--- src/rtl/serial_crc_accumulator_pkg.sv ---
// serial_crc_accumulator_pkg
//   Shared definitions for the serial CRC accumulator: FSM state encoding,
//   default CRC-8 generator and seed, frame-length limit and bit counter width.
//   No ports (package).
package serial_crc_accumulator_pkg;

  localparam int          CRC_WIDTH     = 8;
  localparam logic [7:0]  CRC_POLY      = 8'h07;  // x^8 term implicit
  localparam logic [7:0]  CRC_INIT      = 8'h00;
  localparam int          CRC_MAX_BITS  = 1024;
  localparam int          CNT_WIDTH     = 16;

  typedef enum logic [1:0] {
    IDLE = 2'b00,
    RUN  = 2'b01,
    DONE = 2'b10
  } state_t;

endpackage

--- src/rtl/serial_crc_accumulator_crc_lfsr_step.sv ---
// crc_lfsr_step
//   One MSB-first step of an XOR-feedback LFSR CRC. Purely combinational.
//   Ports:
//     crc       in  WIDTH  current CRC register value
//     data_bit  in  1      serial bit being folded in
//     load_init in  1      start the step from INIT instead of crc (first bit of a frame)
//     next_crc  out WIDTH  CRC after absorbing data_bit
module crc_lfsr_step #(
  parameter int               WIDTH = 8,
  parameter logic [WIDTH-1:0] POLY  = 8'h07,
  parameter logic [WIDTH-1:0] INIT  = 8'h00
) (
  input  logic [WIDTH-1:0] crc,
  input  logic             data_bit,
  input  logic             load_init,
  output logic [WIDTH-1:0] next_crc
);

  logic [WIDTH-1:0] base;
  logic             fb;

  always_comb begin
    base     = load_init ? INIT : crc;
    fb       = base[WIDTH-1] ^ data_bit;
    next_crc = {base[WIDTH-2:0], 1'b0} ^ (fb ? POLY : '0);
  end

endmodule

--- src/rtl/serial_crc_accumulator.sv ---
// serial_crc_accumulator
//   Folds a serial bit stream into a CRC, one accepted bit per cycle, with
//   frames delimited by sof/eof. The completed frame's CRC, bit count and
//   overflow flag are presented on a valid/ready result port.
//   Ports:
//     clk        in   1          rising-edge clock
//     rst_n      in   1          asynchronous active-low reset
//     in_bit     in   1          serial data bit
//     in_valid   in   1          in_bit valid this cycle
//     in_sof     in   1          in_bit is the first bit of a frame
//     in_eof     in   1          in_bit is the last bit of a frame
//     in_ready   out  1          a bit offered this cycle is accepted
//     crc_out    out  WIDTH      CRC of the completed frame
//     bit_count  out  CNT_WIDTH  bits in the completed frame (saturating)
//     frame_err  out  1          completed frame exceeded MAX_BITS
//     out_valid  out  1          result fields valid
//     out_ready  in   1          downstream takes the result
module serial_crc_accumulator
  import serial_crc_accumulator_pkg::*;
#(
  parameter int               WIDTH    = CRC_WIDTH,
  parameter logic [WIDTH-1:0] POLY     = CRC_POLY,
  parameter logic [WIDTH-1:0] INIT     = CRC_INIT,
  parameter int               MAX_BITS = CRC_MAX_BITS
) (
  input  logic                 clk,
  input  logic                 rst_n,
  input  logic                 in_bit,
  input  logic                 in_valid,
  input  logic                 in_sof,
  input  logic                 in_eof,
  output logic                 in_ready,
  output logic [WIDTH-1:0]     crc_out,
  output logic [CNT_WIDTH-1:0] bit_count,
  output logic                 frame_err,
  output logic                 out_valid,
  input  logic                 out_ready
);

  localparam logic [31:0] MAX_BITS_W = 32'(MAX_BITS);

  state_t                 state_reg, state_next;
  logic [WIDTH-1:0]       crc_reg, crc_step;
  logic [CNT_WIDTH-1:0]   cnt_reg, cnt_acc;
  logic                   err_reg, err_acc;
  logic                   ready_reg;
  logic [WIDTH-1:0]       crc_out_reg;
  logic [CNT_WIDTH-1:0]   bit_count_reg;
  logic                   frame_err_reg;
  logic                   accept;
  logic                   upd;
  logic                   capture;

  // in_ready is registered from the next state so it is 0 while in reset and
  // drops in the same cycle the FSM enters DONE.
  assign in_ready  = ready_reg;
  assign accept    = in_valid & ready_reg;
  assign out_valid = (state_reg == DONE);
  assign crc_out   = crc_out_reg;
  assign bit_count = bit_count_reg;
  assign frame_err = frame_err_reg & out_valid;

  // A sof bit restarts the LFSR from INIT, whether in IDLE or mid-frame.
  crc_lfsr_step #(
    .WIDTH (WIDTH),
    .POLY  (POLY),
    .INIT  (INIT)
  ) u_step (
    .crc       (crc_reg),
    .data_bit  (in_bit),
    .load_init (in_sof),
    .next_crc  (crc_step)
  );

  // Counter and overflow flag as they would be after absorbing this bit.
  // "Would exceed MAX_BITS" is cnt+1 > MAX_BITS, i.e. cnt >= MAX_BITS.
  always_comb begin
    cnt_acc = cnt_reg;
    err_acc = err_reg;
    if (in_sof) begin
      cnt_acc = CNT_WIDTH'(1);
      err_acc = (MAX_BITS_W == 32'd0);
    end else begin
      cnt_acc = (cnt_reg == '1) ? cnt_reg : cnt_reg + CNT_WIDTH'(1);
      err_acc = err_reg | (32'(cnt_reg) >= MAX_BITS_W);
    end
  end

  always_comb begin
    state_next = state_reg;
    upd        = 1'b0;
    capture    = 1'b0;
    unique case (state_reg)
      IDLE: begin
        // Bits without sof are dropped here.
        if (accept && in_sof) begin
          upd        = 1'b1;
          capture    = in_eof;
          state_next = in_eof ? DONE : RUN;
        end
      end
      RUN: begin
        if (accept) begin
          upd        = 1'b1;
          capture    = in_eof;
          state_next = in_eof ? DONE : RUN;
        end
      end
      DONE: begin
        if (out_ready) state_next = IDLE;
      end
      default: state_next = IDLE;
    endcase
  end

  always_ff @(posedge clk or negedge rst_n) begin
    if (!rst_n) begin
      state_reg <= IDLE;
      ready_reg <= 1'b0;
    end else begin
      state_reg <= state_next;
      ready_reg <= (state_next != DONE);
    end
  end

  always_ff @(posedge clk or negedge rst_n) begin
    if (!rst_n) begin
      crc_reg       <= INIT;
      cnt_reg       <= '0;
      err_reg       <= 1'b0;
      crc_out_reg   <= '0;
      bit_count_reg <= '0;
      frame_err_reg <= 1'b0;
    end else begin
      if (upd) begin
        crc_reg <= crc_step;
        cnt_reg <= cnt_acc;
        err_reg <= err_acc;
      end
      if (capture) begin
        crc_out_reg   <= crc_step;
        bit_count_reg <= cnt_acc;
        frame_err_reg <= err_acc;
      end
    end
  end

endmodule

--- config.mk ---
export PLATFORM = asap7
export DESIGN_NAME = serial_crc_accumulator
export DESIGN_NICKNAME = d
export VERILOG_FILES = /design/src/rtl/serial_crc_accumulator_pkg.sv /design/src/rtl/serial_crc_accumulator_crc_lfsr_step.sv /design/src/rtl/serial_crc_accumulator.sv
export SDC_FILE = /design/constraint.sdc
export NUM_CORES = 1
export LEC_CHECK = 0
export ABC_AREA = 1
export BUFFER_PORTS_ARGS = -buffer_cell BUFx2_ASAP7_75t_R
export CAP_MARGIN = 20
export CORE_MARGIN = 2.5
export CORE_UTILIZATION = 36
export CORNER = BC
export CTS_BUF_LIST = BUFx8_ASAP7_75t_R
export CTS_CLUSTER_SIZE = 10
export DETAILED_ROUTE_END_ITERATION = 7
export SYNTH_ARGS = -nofsm -noshare
export SYNTH_HDL_FRONTEND = slang
export SYNTH_HIERARCHICAL = 1
export SYNTH_MINIMUM_KEEP_SIZE = 0
export SYNTH_SLANG_ARGS = --single-unit
--- constraint.sdc ---
# times in ps, capacitances in fF
create_clock -name clk -period 180 [get_ports clk]
set_clock_uncertainty 5 [all_clocks]
set_input_delay 9 -clock clk [delete_from_list [all_inputs] [get_ports clk]]
set_output_delay 9 -clock clk [all_outputs]
set_load 0.5 [all_outputs]
--- asap7_excerpts/config.mk ---
# Excerpt of asap7/config.mk
# A value set with ?= is a default, which the design's own settings replace.
export DONT_USE_CELLS          = *x1p*_ASAP7* *xp*_ASAP7*
export DONT_USE_CELLS          += SDF* ICG*
export IO_PLACER_H             ?= M4
export IO_PLACER_V             ?= M5
export MIN_ROUTING_LAYER       ?= M2
export MIN_CLK_ROUTING_LAYER   ?= M4
export MAX_ROUTING_LAYER       ?= M7
--- asap7_excerpts/tech.lef ---
# Excerpt of asap7/lef/asap7_tech_1x_201209.lef
LAYER M2
  TYPE ROUTING ;
  DIRECTION HORIZONTAL ;
  WIDTH 0.018 ;
  PITCH 0.045 0.036 ;
END M2
LAYER M3
  TYPE ROUTING ;
  DIRECTION VERTICAL ;
  PITCH 0.036 ;
  WIDTH 0.018 ;
END M3
LAYER M4
  TYPE ROUTING ;
  DIRECTION HORIZONTAL ;
  PITCH 0.048 ;
  WIDTH 0.024 ;
END M4
LAYER M5
  TYPE ROUTING ;
  DIRECTION VERTICAL ;
  PITCH 0.048 ;
  WIDTH 0.024 ;
END M5
LAYER M6
  TYPE ROUTING ;
  DIRECTION HORIZONTAL ;
  PITCH 0.064 ;
  WIDTH 0.032 ;
END M6
LAYER M7
  TYPE ROUTING ;
  DIRECTION VERTICAL ;
  PITCH 0.064 ;
  WIDTH 0.032 ;
  TYPE ROUTING ;
  DIRECTION VERTICAL ;
END M7
# Excerpt of asap7/lef/asap7sc7p5t_28_R_1x_220121a.lef
SITE asap7sc7p5t
  CLASS CORE ;
  SIZE 0.054 BY 0.270 ;
END asap7sc7p5t
--- asap7_excerpts/setRC.tcl ---
# Excerpt of asap7/setRC.tcl
# Resistance in kohm and capacitance in fF, per um of wire. Final timing uses extracted values instead.
set_layer_rc -layer M2 -resistance 4.62311E-02 -capacitance 1.84542E-01
set_layer_rc -layer M3 -resistance 3.63251E-02 -capacitance 1.53955E-01
set_layer_rc -layer M4 -resistance 2.03083E-02 -capacitance 1.89434E-01
set_layer_rc -layer M5 -resistance 1.93005E-02 -capacitance 1.71593E-01
set_layer_rc -layer M6 -resistance 1.18619E-02 -capacitance 1.76146E-01
set_layer_rc -layer M7 -resistance 1.25311E-02 -capacitance 1.47030E-01
set_wire_rc -signal -resistance 3.23151E-02 -capacitance 1.73323E-01
set_wire_rc -clock -resistance 5.13971E-02 -capacitance 1.44549E-01
--- asap7_excerpts/cells.lib ---
/* Excerpt of the cell library that the flow read, with its values unchanged. Cells: for some kinds
   of gate, the type with the most total area after synthesis. Some cells of the worst setup path
   after synthesis are included. Delay tables are given for some arcs of that path, cut to the rows
   and columns near its slews and loads. All files have the units and conditions of the first.
   Everything else is left out. */
/* asap7/lib/NLDM/asap7sc7p5t_AO_RVT_FF_nldm_211120.lib.gz */
library (asap7sc7p5t_AO_RVT_FF_nldm_211120) {
  delay_model : table_lookup;
  capacitive_load_unit (1,ff);
  leakage_power_unit : "1pW";
  time_unit : "1ps";
  voltage_unit : "1V";
  nom_temperature : 0;
  nom_voltage : 0.77;
  operating_conditions (PVT_0P77V_0C) {
    process : 1;
    temperature : 0;
    voltage : 0.77;
  }
  lu_table_template (delay_template_7x7_x1) {
    variable_1 : input_net_transition;
    variable_2 : total_output_net_capacitance;
  }
  cell (AOI21x1_ASAP7_75t_R) {
    area : 0.11664;
    leakage_power () {
      value : 80.7926;
    }
    pin (Y) {
      direction : output;
      function : "(!A1 * !B) + (!A2 * !B)";
      max_capacitance : 23.04;
      timing () {
        related_pin : "A2";
        timing_sense : negative_unate;
        timing_type : combinational;
        cell_fall (delay_template_7x7_x1) {
          index_1 ("10, 20");
          index_2 ("0.36, 0.72");
          values ( \
            "6.09042, 6.92913", \
            "7.27869, 8.257" \
          );
        }
      }
    }
    pin (A1) {
      direction : input;
      capacitance : 1.23979;
    }
    pin (A2) {
      direction : input;
      capacitance : 1.08977;
    }
    pin (B) {
      direction : input;
      capacitance : 1.24162;
    }
  }
}
/* asap7/lib/NLDM/asap7sc7p5t_INVBUF_RVT_FF_nldm_220122.lib.gz */
library (asap7sc7p5t_INVBUF_RVT_FF_nldm_211120) {
  lu_table_template (delay_template_7x7_x1) {
    variable_1 : input_net_transition;
    variable_2 : total_output_net_capacitance;
  }
  cell (BUFx6f_ASAP7_75t_R) {
    area : 0.1458;
    pin (Y) {
      direction : output;
      function : "A";
      max_capacitance : 184.32;
      timing () {
        related_pin : "A";
        timing_sense : positive_unate;
        timing_type : combinational;
        cell_rise (delay_template_7x7_x1) {
          index_1 ("20, 40, 80");
          index_2 ("5.76, 11.52, 23.04");
          values ( \
            "17.0001, 19.9247, 25.3504", \
            "20.5212, 23.5191, 28.9429", \
            "25.1298, 28.2278, 33.6601" \
          );
        }
      }
    }
    pin (A) {
      direction : input;
      capacitance : 1.33316;
    }
  }
}
/* asap7/lib/NLDM/asap7sc7p5t_SIMPLE_RVT_FF_nldm_211120.lib.gz */
library (asap7sc7p5t_SIMPLE_RVT_FF_nldm_250407) {
  lu_table_template (delay_template_7x7) {
    variable_1 : input_net_transition;
    variable_2 : total_output_net_capacitance;
  }
  cell (AND3x1_ASAP7_75t_R) {
    area : 0.08748;
    pin (Y) {
      direction : output;
      function : "(A * B * C)";
      max_capacitance : 46.08;
      timing () {
        related_pin : "A";
        timing_sense : positive_unate;
        timing_type : combinational;
        cell_rise (delay_template_7x7) {
          index_1 ("10, 20, 40");
          index_2 ("1.44, 2.88");
          values ( \
            "19.9042, 24.3472", \
            "22.4517, 26.9087", \
            "25.891, 30.4629" \
          );
        }
      }
    }
    pin (A) {
      direction : input;
      capacitance : 0.653322;
    }
    pin (B) {
      direction : input;
      capacitance : 0.612447;
    }
    pin (C) {
      direction : input;
      capacitance : 0.645417;
    }
  }
  cell (NAND2x2_ASAP7_75t_R) {
    area : 0.1458;
    pin (Y) {
      direction : output;
      function : "(!A) + (!B)";
      max_capacitance : 92.16;
      timing () {
        related_pin : "A";
        timing_sense : negative_unate;
        timing_type : combinational;
        cell_rise (delay_template_7x7) {
          index_1 ("5, 10, 20, 40");
          index_2 ("2.88, 5.76, 11.52");
          values ( \
            "9.71987, 13.6363, 21.3366", \
            "11.3785, 15.3199, 23.0438", \
            "14.6549, 18.7669, 26.515", \
            "19.5022, 24.8643, 33.517" \
          );
        }
      }
    }
    pin (A) {
      direction : input;
      capacitance : 2.09909;
    }
    pin (B) {
      direction : input;
      capacitance : 2.22176;
    }
  }
  cell (NOR2x1_ASAP7_75t_R) {
    area : 0.08748;
    cell_leakage_power : 45.8729;
    leakage_power () {
      value : 45.8729;
    }
    pin (Y) {
      direction : output;
      function : "(!A * !B)";
      max_capacitance : 46.08;
    }
    pin (A) {
      direction : input;
      capacitance : 1.08944;
    }
    pin (B) {
      direction : input;
      capacitance : 1.10419;
    }
  }
  cell (NOR2x2_ASAP7_75t_R) {
    area : 0.1458;
    pin (Y) {
      direction : output;
      function : "(!A * !B)";
      max_capacitance : 92.16;
      timing () {
        related_pin : "A";
        timing_sense : negative_unate;
        timing_type : combinational;
        cell_fall (delay_template_7x7) {
          index_1 ("10, 20, 40");
          index_2 ("2.88, 5.76, 11.52, 23.04");
          values ( \
            "10.2645, 13.7471, 20.5541, 34.041", \
            "13.02, 16.8879, 23.7455, 37.2477", \
            "16.8085, 21.8272, 29.9906, 43.7167" \
          );
        }
      }
    }
    pin (A) {
      direction : input;
      capacitance : 2.10831;
    }
    pin (B) {
      direction : input;
      capacitance : 2.22658;
    }
  }
}
/* asap7/lib/NLDM/asap7sc7p5t_SEQ_RVT_FF_nldm_220123.lib */
library (asap7sc7p5t_SEQ_RVT_FF_nldm_220123) {
  cell (DFFASRHQNx1_ASAP7_75t_R) {
    area : 0.37908;
    leakage_power () {
      value : 190.671;
    }
    pin (QN) {
      direction : output;
      function : "IQN";
      max_capacitance : 46.08;
    }
    pin (CLK) {
      direction : input;
      capacitance : 0.503152;
    }
    pin (D) {
      direction : input;
      capacitance : 0.623429;
    }
    pin (RESETN) {
      direction : input;
      capacitance : 0.802909;
    }
    pin (SETN) {
      direction : input;
      capacitance : 1.16446;
    }
    ff (IQN,IQNN) {
      clear : "!SETN";
      clocked_on : "CLK";
      next_state : "!D";
      preset : "!RESETN";
    }
  }
}
* The excerpt's cells in the synthesized netlist
Instances and area:
- DFFASRHQNx1 | number 53, area 20.091 µm²
- AOI21x1 | number 34, area 3.966 µm²
- NOR2x1 | number 45, area 3.937 µm²
- AND3x1 | number 12, area 1.050 µm²
- BUFx6f | number 3, area 0.437 µm²
- NAND2x2 | number 3, area 0.437 µm²
- NOR2x2 | number 3, area 0.437 µm²
- types not in the excerpt (19) | number 188, area 15.149 µm²
- total | number 341, area 45.504 µm²

* Cell delays on the worst setup path before layout
No wires, ideal clock.
Launch: kind register to register, launch clock arrival 0.0 ps
Arcs:
- DFFASRHQNx1 | timing arc CLK -> QN, transitions rise -> rise, input slew 0.0 ps, fanout 3, output load 3.80 fF, cell delay 47.9 ps, arrival at the output 47.9 ps
- NOR2x2 | timing arc A -> Y, transitions rise -> fall, input slew 32.7 ps, fanout 3, output load 4.11 fF, cell delay 17.4 ps, arrival at the output 65.2 ps
- NAND2x2 | timing arc A -> Y, transitions fall -> rise, input slew 19.9 ps, fanout 4, output load 5.17 fF, cell delay 17.9 ps, arrival at the output 83.2 ps
- NOR2x2 | timing arc A -> Y, transitions rise -> fall, input slew 22.6 ps, fanout 7, output load 7.51 fF, cell delay 19.7 ps, arrival at the output 102.8 ps
- NAND2x2 | timing arc A -> Y, transitions fall -> rise, input slew 25.5 ps, fanout 5, output load 6.85 fF, cell delay 21.9 ps, arrival at the output 124.8 ps
- BUFx6f | timing arc A -> Y, transitions rise -> rise, input slew 28.6 ps, fanout 10, output load 7.79 fF, cell delay 19.6 ps, arrival at the output 144.3 ps
- AND3x1 | timing arc A -> Y, transitions rise -> rise, input slew 11.7 ps, fanout 2, output load 2.18 fF, cell delay 22.6 ps, arrival at the output 166.9 ps
- AOI21x1 | timing arc A2 -> Y, transitions rise -> fall, input slew 17.5 ps, fanout 1, output load 0.62 fF, cell delay 7.7 ps, arrival at the output 174.6 ps
At the end point: arrival time 174.6 ps, data required time 168.6 ps, setup slack -6.0 ps

==> impl_metrics.tcl <==
set metrics [dict create \
    grtUsageTotal_pct 4.29 \
    netlist_instances 341 \
    grt_first_pass_wirelength_um 1460 \
    synth_top_area_share_pct 44.2 \
    setup_slack_ps -0.701 \
    p_leak_uw 0.0319 \
    grt-ovfl-total 0 \
    post-synth-top-area-cell "DFFASRHQNx1" \
    start_util_pct 37.7 \
    slew_headroom_pct 82.1 \
    n_antenna_cell 0 \
    grt_max_degree 25 \
    setup_violations 5 \
    syn_area_per_cell_um2 0.133 \
    grt_pass1_vias 2925 \
    synth_cell_types 26 \
    peakVddDrop_mv 15.9 \
    r2r_setup_slack_ps -0.7 \
    synth_area_um2 45.5 \
    slew_viol_final 0 \
    numPortBuffers 33 \
    use_m2_pct 8.98 \
    status "finished with violations" \
    cts_tree "done" \
    synthTopCellsByCount "INVx1 (58), DFFASRHQNx1 (53), NOR2x1 (45)" \
    clkSinkCount 53 \
    p_per_area_nw_per_um2 40300 \
    synth_warnings 33 \
    worst-path-stages 8 \
    holdCritPathClass "in -> reg" \
    finalSetupTns_ps -2.24 \
    core_um2 121 \
    fill_cells 647 \
    hpwlAfterDp_um 684 \
    grtUsagem3_pct 8.76 \
    clock_latency_ps 39 \
    cts.clk_slew.worst_paths_ps 14 \
    cts_buffers 5 \
    grtUsagem4_pct 2.26 \
    path_max_fanout 12 \
    start_kind "register" \
    cp_slowest_stage_delay_ps 45 \
    cts-root-buf "BUFx8" \
    drt-initial-drc-count 49 \
    drc 0 \
    die_y_um 16.2 \
    slowest_stage "DFFASRHQNx1" \
    cp_num_buf_inv 3 \
    cts_htree_levels 2 \
    final_cells 564 \
    drive_gt1_share_pct 33.1 \
    ys_seq_area_share_pct 44.2 \
    finalCritPeriodShare_pct 100 \
    area_growth_pct 31.1 \
    fmax_ghz 5.53 \
    path_cells "INVx2 > NAND2x2 > AO21x1 > NOR2x2 > BUFx6f > BUFx12f > NOR2x1 > AOI21x1" \
    startpoint "in_ready$_DFF_PN0_" \
    rows 40 \
    vias 3199 \
    dp_cells 533 \
    maxCapViolCount 0 \
    die_x_um 16.2 \
    hold_viol 0 \
    setup.worst_path.end_class "register" \
    dr.pass1.iters 3 \
    ios 34 \
    antenna_left 0 \
    synthFlopType "DFFASRHQNx1" \
    cp-endpoint "cnt_reg[8]$_DFFE_PN0P_" \
    via_per_inst 5.67 \
    power_uw 2400 \
    cts_buffer_depth 2 \
    violations "setup timing" \
    ys_seq_elements 53 \
    reg2reg_depth 8 \
    r2r-end "cnt_reg[8]$_DFFE_PN0P_" \
    critical_path_class "reg -> reg" \
    synth.area.top_cells "DFFASRHQNx1 (44%), AOI21x1 (8.7%), NOR2x1 (8.7%)" \
    top_usage_layer "M2" \
    wl_um 948 \
    async_reset_ff_share_pct 100 \
    r2r-start "in_ready$_DFF_PN0_" \
    dieArea_um2 264 \
    wl_per_cell_um 1.68 \
    place.gp.congestion 0.546 \
    tightest_slew_ps 57.1 \
    min_period_ps 181 \
    rsz0062_at_grt "yes" \
    yosysMostFrequentCell "INVx1" \
    final_nets 490 \
    cp.arrival_ps 201 \
    crit_required_ps 200 \
    cp_top_family "buffers and inverters" \
]
## area by class of cell
cell class	instances	area, µm²	share of cell area [%]
clock buffer	6	1.05	1.76
clock inverter	2	0.160	0.269
inverter	65	3.09	5.18
multi-input combinational	210	21.9	36.7
sequential	53	20.1	33.7
tap	80	2.33	3.91
tie	53	2.32	3.88
timing repair buffer	95	8.72	14.6
## how the worst min path moves through the flow
stage                 from                  endpoint  slack, ps  cells past startpoint
floorplan            rst_n  bit_count[0]$_DFFE_PN0P_        -13                      0
global placement     rst_n  bit_count[5]$_DFFE_PN0P_         12                      1
detailed placement   rst_n  bit_count[5]$_DFFE_PN0P_         11                      1
CTS                 in_eof    crc_out[7]$_DFFE_PN0P_        0.1                      3
global route        in_eof    crc_out[2]$_DFFE_PN0P_          1                      3
finish              in_eof    crc_out[7]$_DFFE_PN0P_          2                      3
## cell families (layout without fill, tap and decap cells)
group                     Yosys count  in the layout  synth area share (%)
buffers and inverters              78            168                  9.52
AOI/OAI and AO/OA                  77             77                  18.1
and+or+nand+nor                   125            126                  25.7
other                               1             53                0.0961
DFF                                53             53                  44.2
xor gates and xnor gates            7              7                  2.47
## tightest hold or removal path, stage by stage
cell    delay, ps
BUFx2          20
AND3x1         16
AO21x1         12
## layer usage
| layer | wire [µm] | vias up |
|---|---|---|
| M3 | 479 | 102 |
| M4 | 78 | 22 |
| M7 | 0 | - |
| M1 | - | 1275 |
| M6 | 0 | 0 |
| M5 | 15 | 0 |
| M2 | 375 | 1800 |
## through the flow
stage | instance area [µm²] | utilization [%] | setup slack (ps) | hold WS (ps)
finish | 59.7 | 49.4 | -0.701 | 1.68
CTS | 57.4 | 47.6 | -1.39 | 0.108
floorplan | 48.0 | - | -2.39 | -12.9
detailed placement | 55.4 | 45.9 | -2.72 | 11.1
global placement | 55.4 | 45.9 | -2.17 | 11.6
global route | 59.7 | 49.4 | -6.77 | 0.966
## report_power, final
part           leakage [µW]  switching, µW  internal [µW]
combinational        0.0247            614            649
sequential          0.00610            138            689
clock               0.00103            154            158
total                0.0319            906           1500
## repair_timing
item | CTS | global route
endpoints found under the hold margin | 18 | 0
pin swaps | 2 | 18
hold buffers | 7 | 0
resized for setup | 5 | 22
cloned | 0 | 4
endpoints found under the setup margin | 11 | 40
setup buffers | 1 | 11
## cells in the final DEF (no fill, tap or decap), types with 5 or more instances in the layout
cell | Yosys | layout
INVx1 | 58 | 55
DFFASRHQNx1 | 53 | 53
TIEHIx1 | 1 | 53
NOR2x1 | 45 | 42
BUFx3 | 4 | 42
BUFx2 | 4 | 40
AOI21x1 | 34 | 34
NAND2x1 | 29 | 28
AO21x1 | 27 | 25
AND2x2 | 26 | 20
OAI21x1 | 15 | 15
AND3x1 | 12 | 11
BUFx6f | 3 | 11
NOR2x2 | 3 | 6
INVx3 | 3 | 6
XOR2x2 | 6 | 6
AND2x4 | 0 | 6
BUFx8 | 0 | 6
NAND2x2 | 3 | 5
No activity file was read; power rests on OpenSTA's default activity.
